`config.mk`:
```
export PLATFORM = asap7
export DESIGN_NAME = regfile_scoreboard
export DESIGN_NICKNAME = d
export VERILOG_FILES = /design/src/rtl/rf_pkg.sv /design/src/rtl/rf_scoreboard.sv /design/src/rtl/regfile_scoreboard.sv
export SDC_FILE = /design/constraint.sdc
export NUM_CORES = 1
export LEC_CHECK = 0
export ABC_AREA = 1
export BUFFER_PORTS_ARGS = -buffer_cell BUFx3_ASAP7_75t_R
export CORE_MARGIN = 2.5
export CORE_UTILIZATION = 40
export CORNER = TC
export CTS_CLUSTER_DIAMETER = 8
export CTS_CLUSTER_SIZE = 10
export DETAILED_ROUTE_END_ITERATION = 6
export GPL_TIMING_DRIVEN = 0
export PLACE_DENSITY = 0.66
export SETUP_SLACK_MARGIN = 20.0
export SLEW_MARGIN = 25
export SYNTH_ARGS = -nofsm -noshare
export SYNTH_HDL_FRONTEND = slang
export SYNTH_SLANG_ARGS = --single-unit
export TNS_END_PERCENT = 10
```
`constraint.sdc`:
```
# times in ps, capacitances in fF
create_clock -name clk_i -period 1390 [get_ports clk_i]
set_input_delay 139 -clock clk_i [delete_from_list [all_inputs] [get_ports clk_i]]
set_output_delay 139 -clock clk_i [all_outputs]
set_load 2 [all_outputs]
```
`src/rtl/rf_pkg.sv`:
```
// Defaults shared by the register file and the decode/writeback stages that size against it.
package rf_pkg;

    localparam int unsigned RfDataW = 19;
    localparam int unsigned RfDepth = 8;

    // Address width for a given depth; at least one bit so the ports never collapse to zero width.
    function automatic int unsigned rf_addr_w(input int unsigned depth);
        return (depth > 1) ? $clog2(depth) : 1;
    endfunction

endpackage

```
`src/rtl/rf_scoreboard.sv`:
```
// Per-register busy tracking: reserve on issue, clear on writeback, flush on squash.
module rf_scoreboard import rf_pkg::*; #(
    parameter int unsigned DEPTH    = RfDepth,
    parameter bit          ZERO_REG = 1'b0,
    localparam int unsigned ADDR_W  = rf_addr_w(DEPTH)
) (
    input  logic              clk_i,
    input  logic              reset_i,
    input  logic              wr_en_i,
    input  logic [ADDR_W-1:0] wr_addr_i,
    input  logic              rsv_en_i,
    input  logic [ADDR_W-1:0] rsv_addr_i,
    input  logic              flush_i,
    output logic [DEPTH-1:0]  busy_o,
    output logic              rsv_ok_o,
    output logic [ADDR_W:0]   busy_count_o
);

    logic [DEPTH-1:0] busy_q;
    logic [DEPTH-1:0] busy_d;
    logic [ADDR_W:0]  count_q;
    logic [ADDR_W:0]  count_d;
    logic             rsv_free;
    logic             rsv_zero;

    // A register being written back this cycle can be handed straight to the next producer.
    assign rsv_free = ~busy_q[rsv_addr_i] | (wr_en_i & (wr_addr_i == rsv_addr_i));
    assign rsv_zero = ZERO_REG & (rsv_addr_i == '0);
    assign rsv_ok_o = rsv_en_i & ~flush_i & rsv_free & ~rsv_zero;

    always_comb begin
        busy_d = busy_q;
        if (flush_i) begin
            busy_d = '0;
        end else begin
            if (wr_en_i) begin
                busy_d[wr_addr_i] = 1'b0;
            end
            if (rsv_ok_o) begin
                busy_d[rsv_addr_i] = 1'b1;
            end
        end
        if (ZERO_REG) begin
            busy_d[0] = 1'b0;
        end
    end

    always_comb begin
        count_d = '0;
        for (int i = 0; i < int'(DEPTH); i++) begin
            count_d = count_d + {{ADDR_W{1'b0}}, busy_d[i]};
        end
    end

    always_ff @(posedge clk_i or posedge reset_i) begin
        if (reset_i) begin
            busy_q  <= '0;
            count_q <= '0;
        end else begin
            busy_q  <= busy_d;
            count_q <= count_d;
        end
    end

    assign busy_o       = busy_q;
    assign busy_count_o = count_q;

endmodule

```
`src/rtl/regfile_scoreboard.sv`:
```
// Two-read/one-write register file with optional write-through bypass, optional zero register,
// and a busy scoreboard linking decode-time reservations to writeback.
module regfile_scoreboard import rf_pkg::*; #(
    parameter int unsigned DATA_W    = RfDataW,
    parameter int unsigned DEPTH     = RfDepth,
    parameter bit          WR_BYPASS = 1'b1,
    parameter bit          ZERO_REG  = 1'b0,
    localparam int unsigned ADDR_W   = rf_addr_w(DEPTH)
) (
    input  logic              clk_i,
    input  logic              reset_i,
    input  logic [ADDR_W-1:0] rd_addr1_i,
    input  logic [ADDR_W-1:0] rd_addr2_i,
    output logic [DATA_W-1:0] rd_data1_o,
    output logic [DATA_W-1:0] rd_data2_o,
    output logic              rd_busy1_o,
    output logic              rd_busy2_o,
    input  logic              wr_en_i,
    input  logic [ADDR_W-1:0] wr_addr_i,
    input  logic [DATA_W-1:0] wr_data_i,
    input  logic              rsv_en_i,
    input  logic [ADDR_W-1:0] rsv_addr_i,
    output logic              rsv_ok_o,
    input  logic              flush_i,
    output logic [ADDR_W:0]   busy_count_o
);

    logic [DATA_W-1:0] mem_q [DEPTH];
    logic [DATA_W-1:0] mem_d [DEPTH];
    logic [DEPTH-1:0]  busy;
    logic              rsv_ok;
    logic              wr_take;

    logic [ADDR_W-1:0] rd_addr [2];
    logic [DATA_W-1:0] rd_data [2];
    logic              rd_busy [2];

    rf_scoreboard #(
        .DEPTH    (DEPTH),
        .ZERO_REG (ZERO_REG)
    ) u_scoreboard (
        .clk_i        (clk_i),
        .reset_i      (reset_i),
        .wr_en_i      (wr_en_i),
        .wr_addr_i    (wr_addr_i),
        .rsv_en_i     (rsv_en_i),
        .rsv_addr_i   (rsv_addr_i),
        .flush_i      (flush_i),
        .busy_o       (busy),
        .rsv_ok_o     (rsv_ok),
        .busy_count_o (busy_count_o)
    );

    assign rsv_ok_o = rsv_ok;
    assign wr_take  = wr_en_i & ~(ZERO_REG & (wr_addr_i == '0));

    always_comb begin
        mem_d = mem_q;
        if (wr_take) begin
            mem_d[wr_addr_i] = wr_data_i;
        end
    end

    always_ff @(posedge clk_i or posedge reset_i) begin
        if (reset_i) begin
            for (int i = 0; i < int'(DEPTH); i++) begin
                mem_q[i] <= '0;
            end
        end else begin
            mem_q <= mem_d;
        end
    end

    assign rd_addr[0] = rd_addr1_i;
    assign rd_addr[1] = rd_addr2_i;

    // Bypassed reads see the incoming value, so they are only busy if a new producer claims it now.
    always_comb begin
        for (int p = 0; p < 2; p++) begin
            rd_data[p] = mem_q[rd_addr[p]];
            rd_busy[p] = busy[rd_addr[p]];
            if (WR_BYPASS && wr_take && (rd_addr[p] == wr_addr_i)) begin
                rd_data[p] = wr_data_i;
                rd_busy[p] = rsv_ok & (rsv_addr_i == wr_addr_i);
            end
            if (ZERO_REG && (rd_addr[p] == '0)) begin
                rd_data[p] = '0;
                rd_busy[p] = 1'b0;
            end
        end
    end

    assign rd_data1_o = rd_data[0];
    assign rd_data2_o = rd_data[1];
    assign rd_busy1_o = rd_busy[0];
    assign rd_busy2_o = rd_busy[1];

endmodule

```
==> results.yml, run 1 <==
outcome:
  status: "finished clean"
placement:
  portBuffers: 55
  gp_congestion: 0.597
  dp_hpwl_um: 3500
detailed_routing:
  drt_wl_total_um: 4610
  first_pass_iters: 4
  post_drt_wl_per_cell_um: 2.85
  route.detailed.drc: 0
  vias_per_cell: 8.00
  first_iter_violations: 266
  dr_wl_m4_um: 572
  vias: 13000
  wirelength_m2_um: 1700
  drtAntennaViolNets: 0
  m3WireLength_um: 2180
timing:
  period_needed_ps: 616
  setup_viol: 0
  whs_ps: 60.5
  relSlewSlack_pct: 64.7
  finalHoldViolations: 0
  rsz0062_at_grt: "false"
  worst_pin_slew_ps: 113
  layout_worst_path_cycle_share_pct: 44.3
  fin_worst_skew_ps: 5.30
  fmax_ghz: 1.62
  drv_slew: 0
  setup_tns_ps: 0
yosys:
  ys_seq_area_share_pct: 39.4
  synth_top_cell_area_share_pct: 39.4
  synth_area_leaders: "DFFASRHQNx1 (39%), AO21x1 (23%), NOR2x1 (6.6%)"
  async_flop_share_pct: 100
  synth_cell_types: 34
  synth.avg_cell_area_um2: 0.129
  synth.most_common_cell: "AO21x1"
  synth_area_um2: 158
  synth_common_cells: "AO21x1 (410), DFFASRHQNx1 (164), BUFx2 (122), NOR2x1 (119), NAND2x1 (92)"
  synth_top_area_cell: "DFFASRHQNx1"
  yosys_warnings: 1
  synth_ff_type: "DFFASRHQNx1"
  ys_ff_latch: 164
  syn_inst: 1222
floorplanning:
  fp.coreArea_um2: 384
  fp.dieW_um: 24.9
  chipHeight_um: 24.9
  rows: 72
  initial_core_util_pct: 41.0
  fp.dieArea_um2: 618
  io_pins: 81
pwr:
  power_density_nw_per_um2: 2460
  ir_drop_uv: 735
  power_leakage_nw: 120
cells_and_area:
  area_growth_syn_to_layout_pct: 14.3
  seqCellArea_um2: 62.2
  multi_input_area_um2: 83.4
  final_nets: 1502
  drive_gt1_share_pct: 21.1
  diodes: 0
  fill_cells: 2014
cts:
  clk_latency_ps: 89
  post_cts_resized: 0
  clk_pin_slew_ps: 17
  cts_root_buf: "BUFx4"
  cts_made_buffers: 17
  cts_max_level: 4
  cts_setup_buffers: 0
  cts_tree: "built"
  cts_buffer_depth: 2
  hold_buffers: 0
  cts.sinks: 164
min_path:
  holdCritPathClass: "in -> async"
worst_setup_path:
  crit_type: "in -> reg"
  endpoint_kind: "flop"
  worstPathMaxFanout: 10
  worstPathRequired_ps: 1452
  crit_slowest_cell: "FAx1"
  cp_top_family: "adder cells"
  cp-start-kind: "input port"
  max_stage_delay_ps: 77
  critical_path.cell_chain: "BUFx3 > BUFx6f > NOR2x1 > OAI21x1 > NAND2x1 > INVx1 > NAND2x1 > AOI21x1 > AOI21x1 > AO21x1 > AO21x1 > FAx1 > FAx1 > INVx1 > FAx1 > AOI21x1 > NAND2x1 > NAND2x2"
  worst_ep_arrival_time_ps: 679
  path_buf_inv: 4
grt:
  grt_max_degree: 44
  grt_pass1_wl_um: 6790
  grt_pass1_vias: 11300
  track_usage_pct: 8.83
  gr-total-overflow: 0
job:
  cap_violations: 0
## flip-flops by register name, indices dropped and copies added, names as in the netlist
| name | count |
|---|---|
| u_scoreboard.busy_o | 8 |
| u_scoreboard.busy_count_o | 4 |
| mem_q | 152 |
## through the flow
stage / instance area [um^2] / cells / utilization (%) / power [mW] / setup slack [ps]
after floorplan: 165 / 1385 / - / 0.296 / 746
after global placement: 174 / 1584 / 45.2 / 0.324 / 646
after detailed placement: 175 / 1588 / 45.6 / 0.326 / 683
after CTS: 180 / 1620 / 46.9 / 0.444 / 774
after global routing: 180 / 1620 / 46.9 / 0.457 / 748
final: 180 / 1620 / 46.9 / 0.444 / 774
## power breakdown
group | total, mW | internal, mW | switching [mW] | leakage, nW
clock network | 0.119 | 0.0623 | 0.0566 | 6.93
registers | 0.183 | 0.154 | 0.0286 | 29.1
logic | 0.142 | 0.0741 | 0.0679 | 84.4
total | 0.444 | 0.291 | 0.153 | 120
## worst register-to-register path, stage delays in order, from the launching register on
cell and delay (ps):
DFFASRHQNx1 78, NOR2x1 24, OAI21x1 18, NAND2x1 16, INVx1 13, NAND2x1 11, AOI21x1 42, AOI21x1 45
AO21x1 36, AO21x1 27, FAx1 73, FAx1 77, INVx1 19, FAx1 47, AOI21x1 28, NAND2x1 18
NAND2x2 12
## kinds of logic after synthesis
| group | share of synthesized area (%) |
|---|---|
| AO/OA/AOI/OAI | 35.3 |
| AND/OR/NAND/NOR | 16.6 |
| buffers and inverters | 7.67 |
| flip-flops | 39.4 |
| XOR/XNOR | 0.620 |
| adder cells (fa/ha/maj) | 0.388 |
| other | 0.0277 |
## worst paths after layout
| path | start | to | slack (ps) | depth (start not counted) |
|---|---|---|---|---|
| worst min register to register | mem_q[43] | mem_q[43] | 74 | 2 |
| min in group clk_i | flush_i | u_scoreboard.busy_o[1] | 69 | 2 |
| max in group asynchronous | reset_i | mem_q[149] | 1201 | 4 |
| worst min-delay path | reset_i | mem_q[80] | 61 | 2 |
| worst max register to register | u_scoreboard.busy_o[6] | u_scoreboard.busy_count_o[2] | 782 | 16 |
| worst max-delay path | rsv_addr_i[0] | u_scoreboard.busy_count_o[2] | 774 | 18 |
## metal layers
metal  vias up  global-route usage (%)
M1        4528                       -
M2        7308                    20.7
M3        1015                    17.4
M4         112                    2.49
M5           2                    2.40
M6           0                       0
M7           -                       0
## final cells by class
cell class / instances / share of cell area [%]
Multi-Input combinational cell: 873 / 46.3
Sequential cell: 164 / 34.5
Buffer: 127 / 5.29
Tie cell: 164 / 3.98
Timing Repair Buffer: 59 / 3.45
Tap cell: 144 / 2.33
Clock buffer: 21 / 2.22
Inverter: 57 / 1.44
Clock inverter: 11 / 0.510
## cell usage in the layout, fill, tap and decap left out, drive strengths merged, types with 3 or more instances in the layout
| master | count |
|---|---|
| NOR3 | 4 |
| FA | 3 |
| AND3 | 45 |
| OR3 | 3 |
| BUF | 207 |
| AOI21 | 8 |
| TIEHI | 164 |
| OAI22 | 40 |
| OA21 | 64 |
| AO32 | 23 |
| NAND3 | 3 |
| NAND2 | 96 |
| AO21 | 410 |
| DFFASRHQN | 164 |
| OAI21 | 29 |
| INV | 68 |
| NOR2 | 121 |
| AND2 | 13 |
| XNOR2 | 4 |
No activity file was read; power rests on OpenSTA's default activity.
==> inputs of run 2 (changes only) <==
--- a/config.mk
+++ b/config.mk
@@ -5,7 +5,7 @@
 export SDC_FILE = /design/constraint.sdc
 export NUM_CORES = 1
 export LEC_CHECK = 0
-export ABC_AREA = 1
+export ABC_AREA = 0
 export BUFFER_PORTS_ARGS = -buffer_cell BUFx3_ASAP7_75t_R
 export CORE_MARGIN = 2.5
 export CORE_UTILIZATION = 40
==> constraint.sdc (replaced) <==
# times in ps, capacitances in fF
create_clock -name clk_i -period 630 [get_ports clk_i]
set_input_delay 63 -clock clk_i [delete_from_list [all_inputs] [get_ports clk_i]]
set_output_delay 63 -clock clk_i [all_outputs]
set_load 2 [all_outputs]
==> run 2 against run 1 <==
Sequential power up 120%. Sequential cell count is the same. Non-clock buffer count increased by 15. Clock power grew 120%. Area after synthesis is 3.3% higher. Hold slack lost 50 ps. Critical endpoint unchanged.
==> results.yml, run 2 <==
outcome:
  status: "finished clean"
detailed_routing:
  drt_wl_total_um: 4680
  route.detailed.drc: 0
  first_iter_violations: 399
  first_pass_iters: 4
  vias_per_cell: 7.80
  vias: 13200
  post_drt_wl_per_cell_um: 2.76
  drtAntennaViolNets: 0
yosys:
  synth_top_cell_area_share_pct: 38.2
  syn_inst: 1283
  yosys_warnings: 1
  synth_area_um2: 163
  synth_cell_types: 32
  synth_ff_type: "DFFASRHQNx1"
  synth.avg_cell_area_um2: 0.127
  synth_common_cells: "NAND2x1 (304), DFFASRHQNx1 (164), OA211x2 (161), OA21x2 (157), BUFx2 (122)"
  synth_top_area_cell: "DFFASRHQNx1"
  async_flop_share_pct: 100
  synth-simple-area-share_pct: 26.6
  ys_seq_area_share_pct: 38.2
  synth_comb_area_leader: "simple AND/OR/NAND/NOR gates"
  synth-compound-area-share_pct: 24.7
  ys_ff_latch: 164
  synth.most_common_cell: "NAND2x1"
  synth_area_leaders: "DFFASRHQNx1 (38%), NAND2x1 (16%), OA211x2 (12%)"
  synthAdderAreaFrac_pct: 0.376
  synth-xor-area-share_pct: 1.18
worst_setup_path:
  max_stage_delay_ps: 67
  cp-start-kind: "flop"
  r2r_end: "u_scoreboard.busy_count_o[2]"
  cp_top_family: "adder cells"
  regToRegSetupSlack_ps: 42
  r2r_start: "u_scoreboard.busy_o[1]"
  path_buf_inv: 3
  endpoint_kind: "flop"
  crit_slowest_cell: "DFFASRHQNx1"
  reg2regPathDepth: 17
  critical_path.cell_chain: "NAND2x1 > OA211x2 > AO21x1 > OA21x2 > OR5x1 > OA21x2 > OR3x1 > AND2x2 > FAx1 > FAx1 > INVx1 > FAx1 > BUFx6f > INVx2 > AND3x1 > AO221x1 > OR4x1"
  crit_type: "reg -> reg"
  cpMostUsedCell: "FAx1"
  worstPathRequired_ps: 699
  worst_ep_arrival_time_ps: 657
  worstPathMaxFanout: 6
timing:
  layout_worst_path_cycle_share_pct: 93.3
  relSlewSlack_pct: 75.2
  finalHoldViolations: 0
  worst_pin_slew_ps: 79.4
  setup_tns_ps: 0
  fin_ws_ps: 42.1
  period_needed_ps: 588
  rsz0062_at_grt: "false"
  setup_viol: 0
  whs_ps: 10.3
  fin_worst_skew_ps: 5.15
  drv_slew: 0
  fmax_ghz: 1.70
placement:
  portBuffers: 52
  dp_slack_ps: -59.4
  gp_congestion: 0.606
  dp.cells: 1650
  dp_hpwl_um: 3500
min_path:
  holdCritPathClass: "in -> async"
grt:
  grt_max_degree: 44
  gr-total-overflow: 0
  grt_pass1_vias: 11500
  track_usage_pct: 8.57
  grt_pass1_wl_um: 6830
cells_and_area:
  final_cells: 1697
  diodes: 0
  largest_register_ffs: 152
  final_nets: 1575
  regMostFlops: "mem_q"
  final_common_cell: "NAND2x1"
  most-common-layout-cells: "NAND2x1 (304), DFFASRHQNx1 (164), TIEHIx1 (164)"
  area_growth_syn_to_layout_pct: 15.0
  drive_gt1_share_pct: 37.4
cts:
  cts_made_buffers: 17
  cts_max_level: 4
  cts_tree: "built"
  cts.sinks: 164
  cts_buffer_depth: 2
  clk_pin_slew_ps: 18
  clk_latency_ps: 88
  cts_root_buf: "BUFx4"
floorplanning:
  chipHeight_um: 25.2
  fp.dieW_um: 25.2
  rows: 74
  fp.dieArea_um2: 634
  fp.coreArea_um2: 402
  io_pins: 81
  initial_core_util_pct: 40.5
pwr:
  ir_drop_uv: 1890
  power_leakage_nw: 135
  power_mw: 1.02
  power_density_nw_per_um2: 5430
job:
  cap_violations: 0
## run 2: changes by cell type after synthesis, sizes merged, moves of 4 or more
cell | previous run | this run
AND2 | 13 | 8
AO21 | 410 | 45
AO32 | 23 | 4
AOI21 | 8 | 2
INV | 57 | 107
NAND2 | 96 | 304
NOR2 | 121 | 11
OA21 | 64 | 157
OA211 | 0 | 161
OAI21 | 29 | 3
OAI22 | 40 | 0
OR2 | 0 | 4
OR3 | 3 | 109
XNOR2 | 4 | 8
## run 2: worst max-delay path by stage
stage	startpoint	to	slack, ps	depth (start not counted)
3_3_place_gp	wr_addr_i[2]	u_scoreboard.busy_count_o[1]	-50	16
3_5_place_dp	wr_addr_i[2]	u_scoreboard.busy_count_o[2]	-59	17
6_report	u_scoreboard.busy_o[1]	u_scoreboard.busy_count_o[2]	42	17
5_1_grt	u_scoreboard.busy_o[1]	u_scoreboard.busy_count_o[2]	21	17
2_1_floorplan	rsv_addr_i[1]	u_scoreboard.busy_count_o[1]	-12	16
4_1_cts	u_scoreboard.busy_o[1]	u_scoreboard.busy_count_o[2]	30	17
## run 2: routing by layer
layer | global-route usage (%) | share of wire [%] | wire [um]
M5 | 2.43 | 3.2 | 149
M7 | 0 | 0 | 0
M4 | 2.54 | 12 | 561
M3 | 17.1 | 49 | 2270
M6 | 0 | 0 | 0
M2 | 19.6 | 36 | 1700
## run 2: cell families after synthesis
| family | Yosys count |
|---|---|
| simple gates | 491 |
| xor+xnor | 12 |
| flops | 164 |
| other cells | 1 |
| compound gates | 375 |
| fa+ha+maj | 3 |
| buf+inv | 237 |
## run 2: timing repair
item	in CTS	in global routing
gates resized for setup	0	1
setup endpoints to repair	3	2
hold buffers	5	0
pin swaps	3	3
setup buffers	3	7
endpoints found under the hold margin	8	0
cloned	0	0
## run 2: cell type report
class | instances | area, um^2
Fill cell | 2116 | 215
Multi-Input combinational cell | 881 | 86.2
Timing Repair Buffer | 71 | 7.48
Clock buffer | 19 | 3.78
Tap cell | 148 | 4.32
Clock inverter | 13 | 1.40
Inverter | 107 | 4.74
Sequential cell | 164 | 62.2
Buffer | 130 | 10.1
Tie cell | 164 | 7.17
## run 2: worst min-delay path, stage by stage
cell,delay [ps]
BUFx2,15
BUFx3,16
BUFx2,19
INVx4,14
## run 2: through the flow
| stage | util, % | instance area (um^2) |
|---|---|---|
| global placement | 44.5 | 179 |
| floorplan | - | 170 |
| finish | 46.5 | 187 |
| global route | 46.5 | 187 |
| CTS | 46.4 | 187 |
| detailed placement | 44.9 | 181 |
## run 2: power by group
part | internal, mW | switching [mW] | leakage (nW)
sequential | 0.350 | 0.0554 | 30.8
combinational | 0.190 | 0.157 | 97.4
clock | 0.135 | 0.130 | 7.07
total | 0.674 | 0.343 | 135
==> inputs of run 3 (changes only) <==
--- a/config.mk
+++ b/config.mk
@@ -14,7 +14,7 @@
 export CTS_CLUSTER_SIZE = 10
 export DETAILED_ROUTE_END_ITERATION = 6
 export GPL_TIMING_DRIVEN = 0
-export PLACE_DENSITY = 0.66
+export PLACE_DENSITY = 0.61
 export SETUP_SLACK_MARGIN = 20.0
 export SLEW_MARGIN = 25
 export SYNTH_ARGS = -nofsm -noshare
==> run 3 against run 2 <==
Sequential share of layout area down 0.20 points. Clock-buffer cell count is 9 higher. Die area did not move. Register-to-register slack got worse by 10 ps. Wire length up 2.1%. Critical path depth stayed put. Setup slack got worse by 10 ps. Clock skew rose by 0.12 ps. Critical endpoint unchanged. First-iteration DRC count is 7.8% lower. Combinational power hardly changed. Via count rose by 0.57%. Sequential power about the same.
==> results.yml, run 3 (synthesis results as in run 2) <==
outcome:
  status: "finished clean"
timing:
  whs_ps: 11.9
  fin_worst_skew_ps: 5.27
  fmax_ghz: 1.67
  period_needed_ps: 598
  finalHoldViolations: 0
  layout_worst_path_cycle_share_pct: 94.9
  worst_pin_slew_ps: 76.2
  setup_tns_ps: 0
  rsz0062_at_grt: "true"
  setup_viol: 0
  relSlewSlack_pct: 76.2
  drv_slew: 0
  fin_ws_ps: 31.8
pwr:
  power_leakage_nw: 138
  power_density_nw_per_um2: 5540
  ir_drop_uv: 2320
cells_and_area:
  area_growth_syn_to_layout_pct: 15.7
  finalInstanceArea_um2: 188
  multi_input_area_um2: 86.2
  utilization_pct: 46.8
  seqCellArea_um2: 62.2
  drive_gt1_share_pct: 37.7
  final_nets: 1584
  largest_register_ffs: 152
  diodes: 0
  regMostFlops: "mem_q"
  final_common_cell: "NAND2x1"
  fill_cells: 2135
  most-common-layout-cells: "NAND2x1 (304), DFFASRHQNx1 (164), TIEHIx1 (164)"
job:
  cap_violations: 0
floorplanning:
  chipHeight_um: 25.2
  fp.dieW_um: 25.2
  fp.coreArea_um2: 402
  fp.dieArea_um2: 634
  rows: 74
  initial_core_util_pct: 40.5
  io_pins: 81
min_path:
  hold_end: "mem_q[90]"
  hold_depth: 2
  holdCritStartpoint: "wr_data_i[14]"
  holdCritPathClass: "in -> reg"
worst_setup_path:
  reg2regPathDepth: 17
  worstPathRequired_ps: 698
  path_buf_inv: 4
  crit_type: "reg -> reg"
  endpoint_kind: "flop"
  r2r_end: "u_scoreboard.busy_count_o[2]"
  worstPathMaxFanout: 4
  cp-start-kind: "flop"
  crit_slowest_cell: "FAx1"
  max_stage_delay_ps: 74
  r2r_start: "u_scoreboard.busy_o[1]"
  cpMostUsedCell: "FAx1"
  worst_ep_arrival_time_ps: 666
  critical_path.cell_chain: "NAND2x1 > OA211x2 > AO21x1 > OA21x2 > OR5x1 > OA21x2 > OR3x1 > AND2x2 > FAx1 > FAx1 > INVx1 > FAx1 > BUFx3 > BUFx3 > OR3x1 > INVx1 > OR4x1"
  cp_top_family: "adder cells"
  regToRegSetupSlack_ps: 32
cts:
  cts_max_level: 4
  clk_pin_slew_ps: 16
  post_cts_resized: 0
  cts_tree: "built"
  clk_latency_ps: 89
  cts.sinks: 164
  cts_root_buf: "BUFx4"
  cts_made_buffers: 17
  cts_buffer_depth: 2
placement:
  dp_hpwl_um: 3600
  portBuffers: 52
  placed_area_um2: 181
  dp_slack_ps: -67.6
  gp_congestion: 0.582
detailed_routing:
  route.detailed.drc: 0
  drtAntennaViolNets: 0
  first_pass_iters: 5
  post_drt_wl_per_cell_um: 2.80
  vias: 13300
  vias_per_cell: 7.81
  drt_wl_total_um: 4780
  first_iter_violations: 368
grt:
  use_m3_pct: 17.7
  m4_usage_pct: 2.92
  grt_pass1_wl_um: 6990
  grt_util_m2_pct: 20.2
  gr-total-overflow: 0
  grt_max_degree: 43
  track_usage_pct: 8.82
  grt_pass1_vias: 11600
  grt.busiest_layer: "M2"
run 3: cell count changes in the layout (fill, tap and decap cells not counted), moves of 2 or more:
cell	previous run	this run
BUFx10	18	22
BUFx2	127	129
BUFx3	64	74
BUFx8	0	3
INVx3	5	2
INVx6	3	0
run 3: layer usage:
metal  share of wire (%)  vias to the layer above  routed length (um)
M7                     0                        -                   0
M6                     0                        0                   0
M5                   2.9                        4                 138
M4                    11                       93                 506
M3                    49                      895                2350
M2                    37                     7629                1780
M1                     -                     4697                   -
run 3: timing repair:
item	in CTS	in global routing
endpoints found under the hold margin	13	1
cloned	0	0
pin swaps	3	6
hold buffers	4	1
endpoints found under the setup margin	4	2
setup buffers	8	11
run 3: power breakdown:
group / switching [mW] / internal (mW) / leakage (nW) / total [mW]
registers: 0.0551 / 0.350 / 30.8 / 0.405
clock network: 0.120 / 0.172 / 8.08 / 0.292
logic: 0.157 / 0.190 / 98.7 / 0.348
total: 0.332 / 0.713 / 138 / 1.04
run 3: worst max-delay path by stage:
stage / start / end / slack, ps / cells after the start
CTS: u_scoreboard.busy_o[1] / u_scoreboard.busy_count_o[2] / 22 / 17
finish: u_scoreboard.busy_o[1] / u_scoreboard.busy_count_o[2] / 32 / 17
floorplan: rsv_addr_i[1] / u_scoreboard.busy_count_o[1] / -12 / 16
global placement: wr_addr_i[2] / u_scoreboard.busy_count_o[2] / -67 / 17
global route: u_scoreboard.busy_o[1] / u_scoreboard.busy_count_o[2] / 10 / 17
detailed placement: wr_addr_i[2] / u_scoreboard.busy_count_o[2] / -68 / 17
run 3: final cells by class:
| cell class | count | area share, % |
|---|---|---|
| plain buffers | 130 | 5.35 |
| clock buffers | 28 | 2.79 |
| clock inverters | 4 | 0.170 |
| inverters | 107 | 2.51 |
| multi-input cells | 881 | 45.7 |
| flip-flops and latches | 164 | 33.0 |
| well taps | 148 | 2.29 |
| tie cells | 164 | 3.81 |
| repair buffers | 80 | 4.36 |
run 3: through the flow:
step                      std cells  total power, mW
after floorplan                1446            0.687
after global placement         1646            0.753
after detailed placement       1650            0.754
after CTS                      1694             1.05
after global routing           1706             1.08
final                          1706             1.04
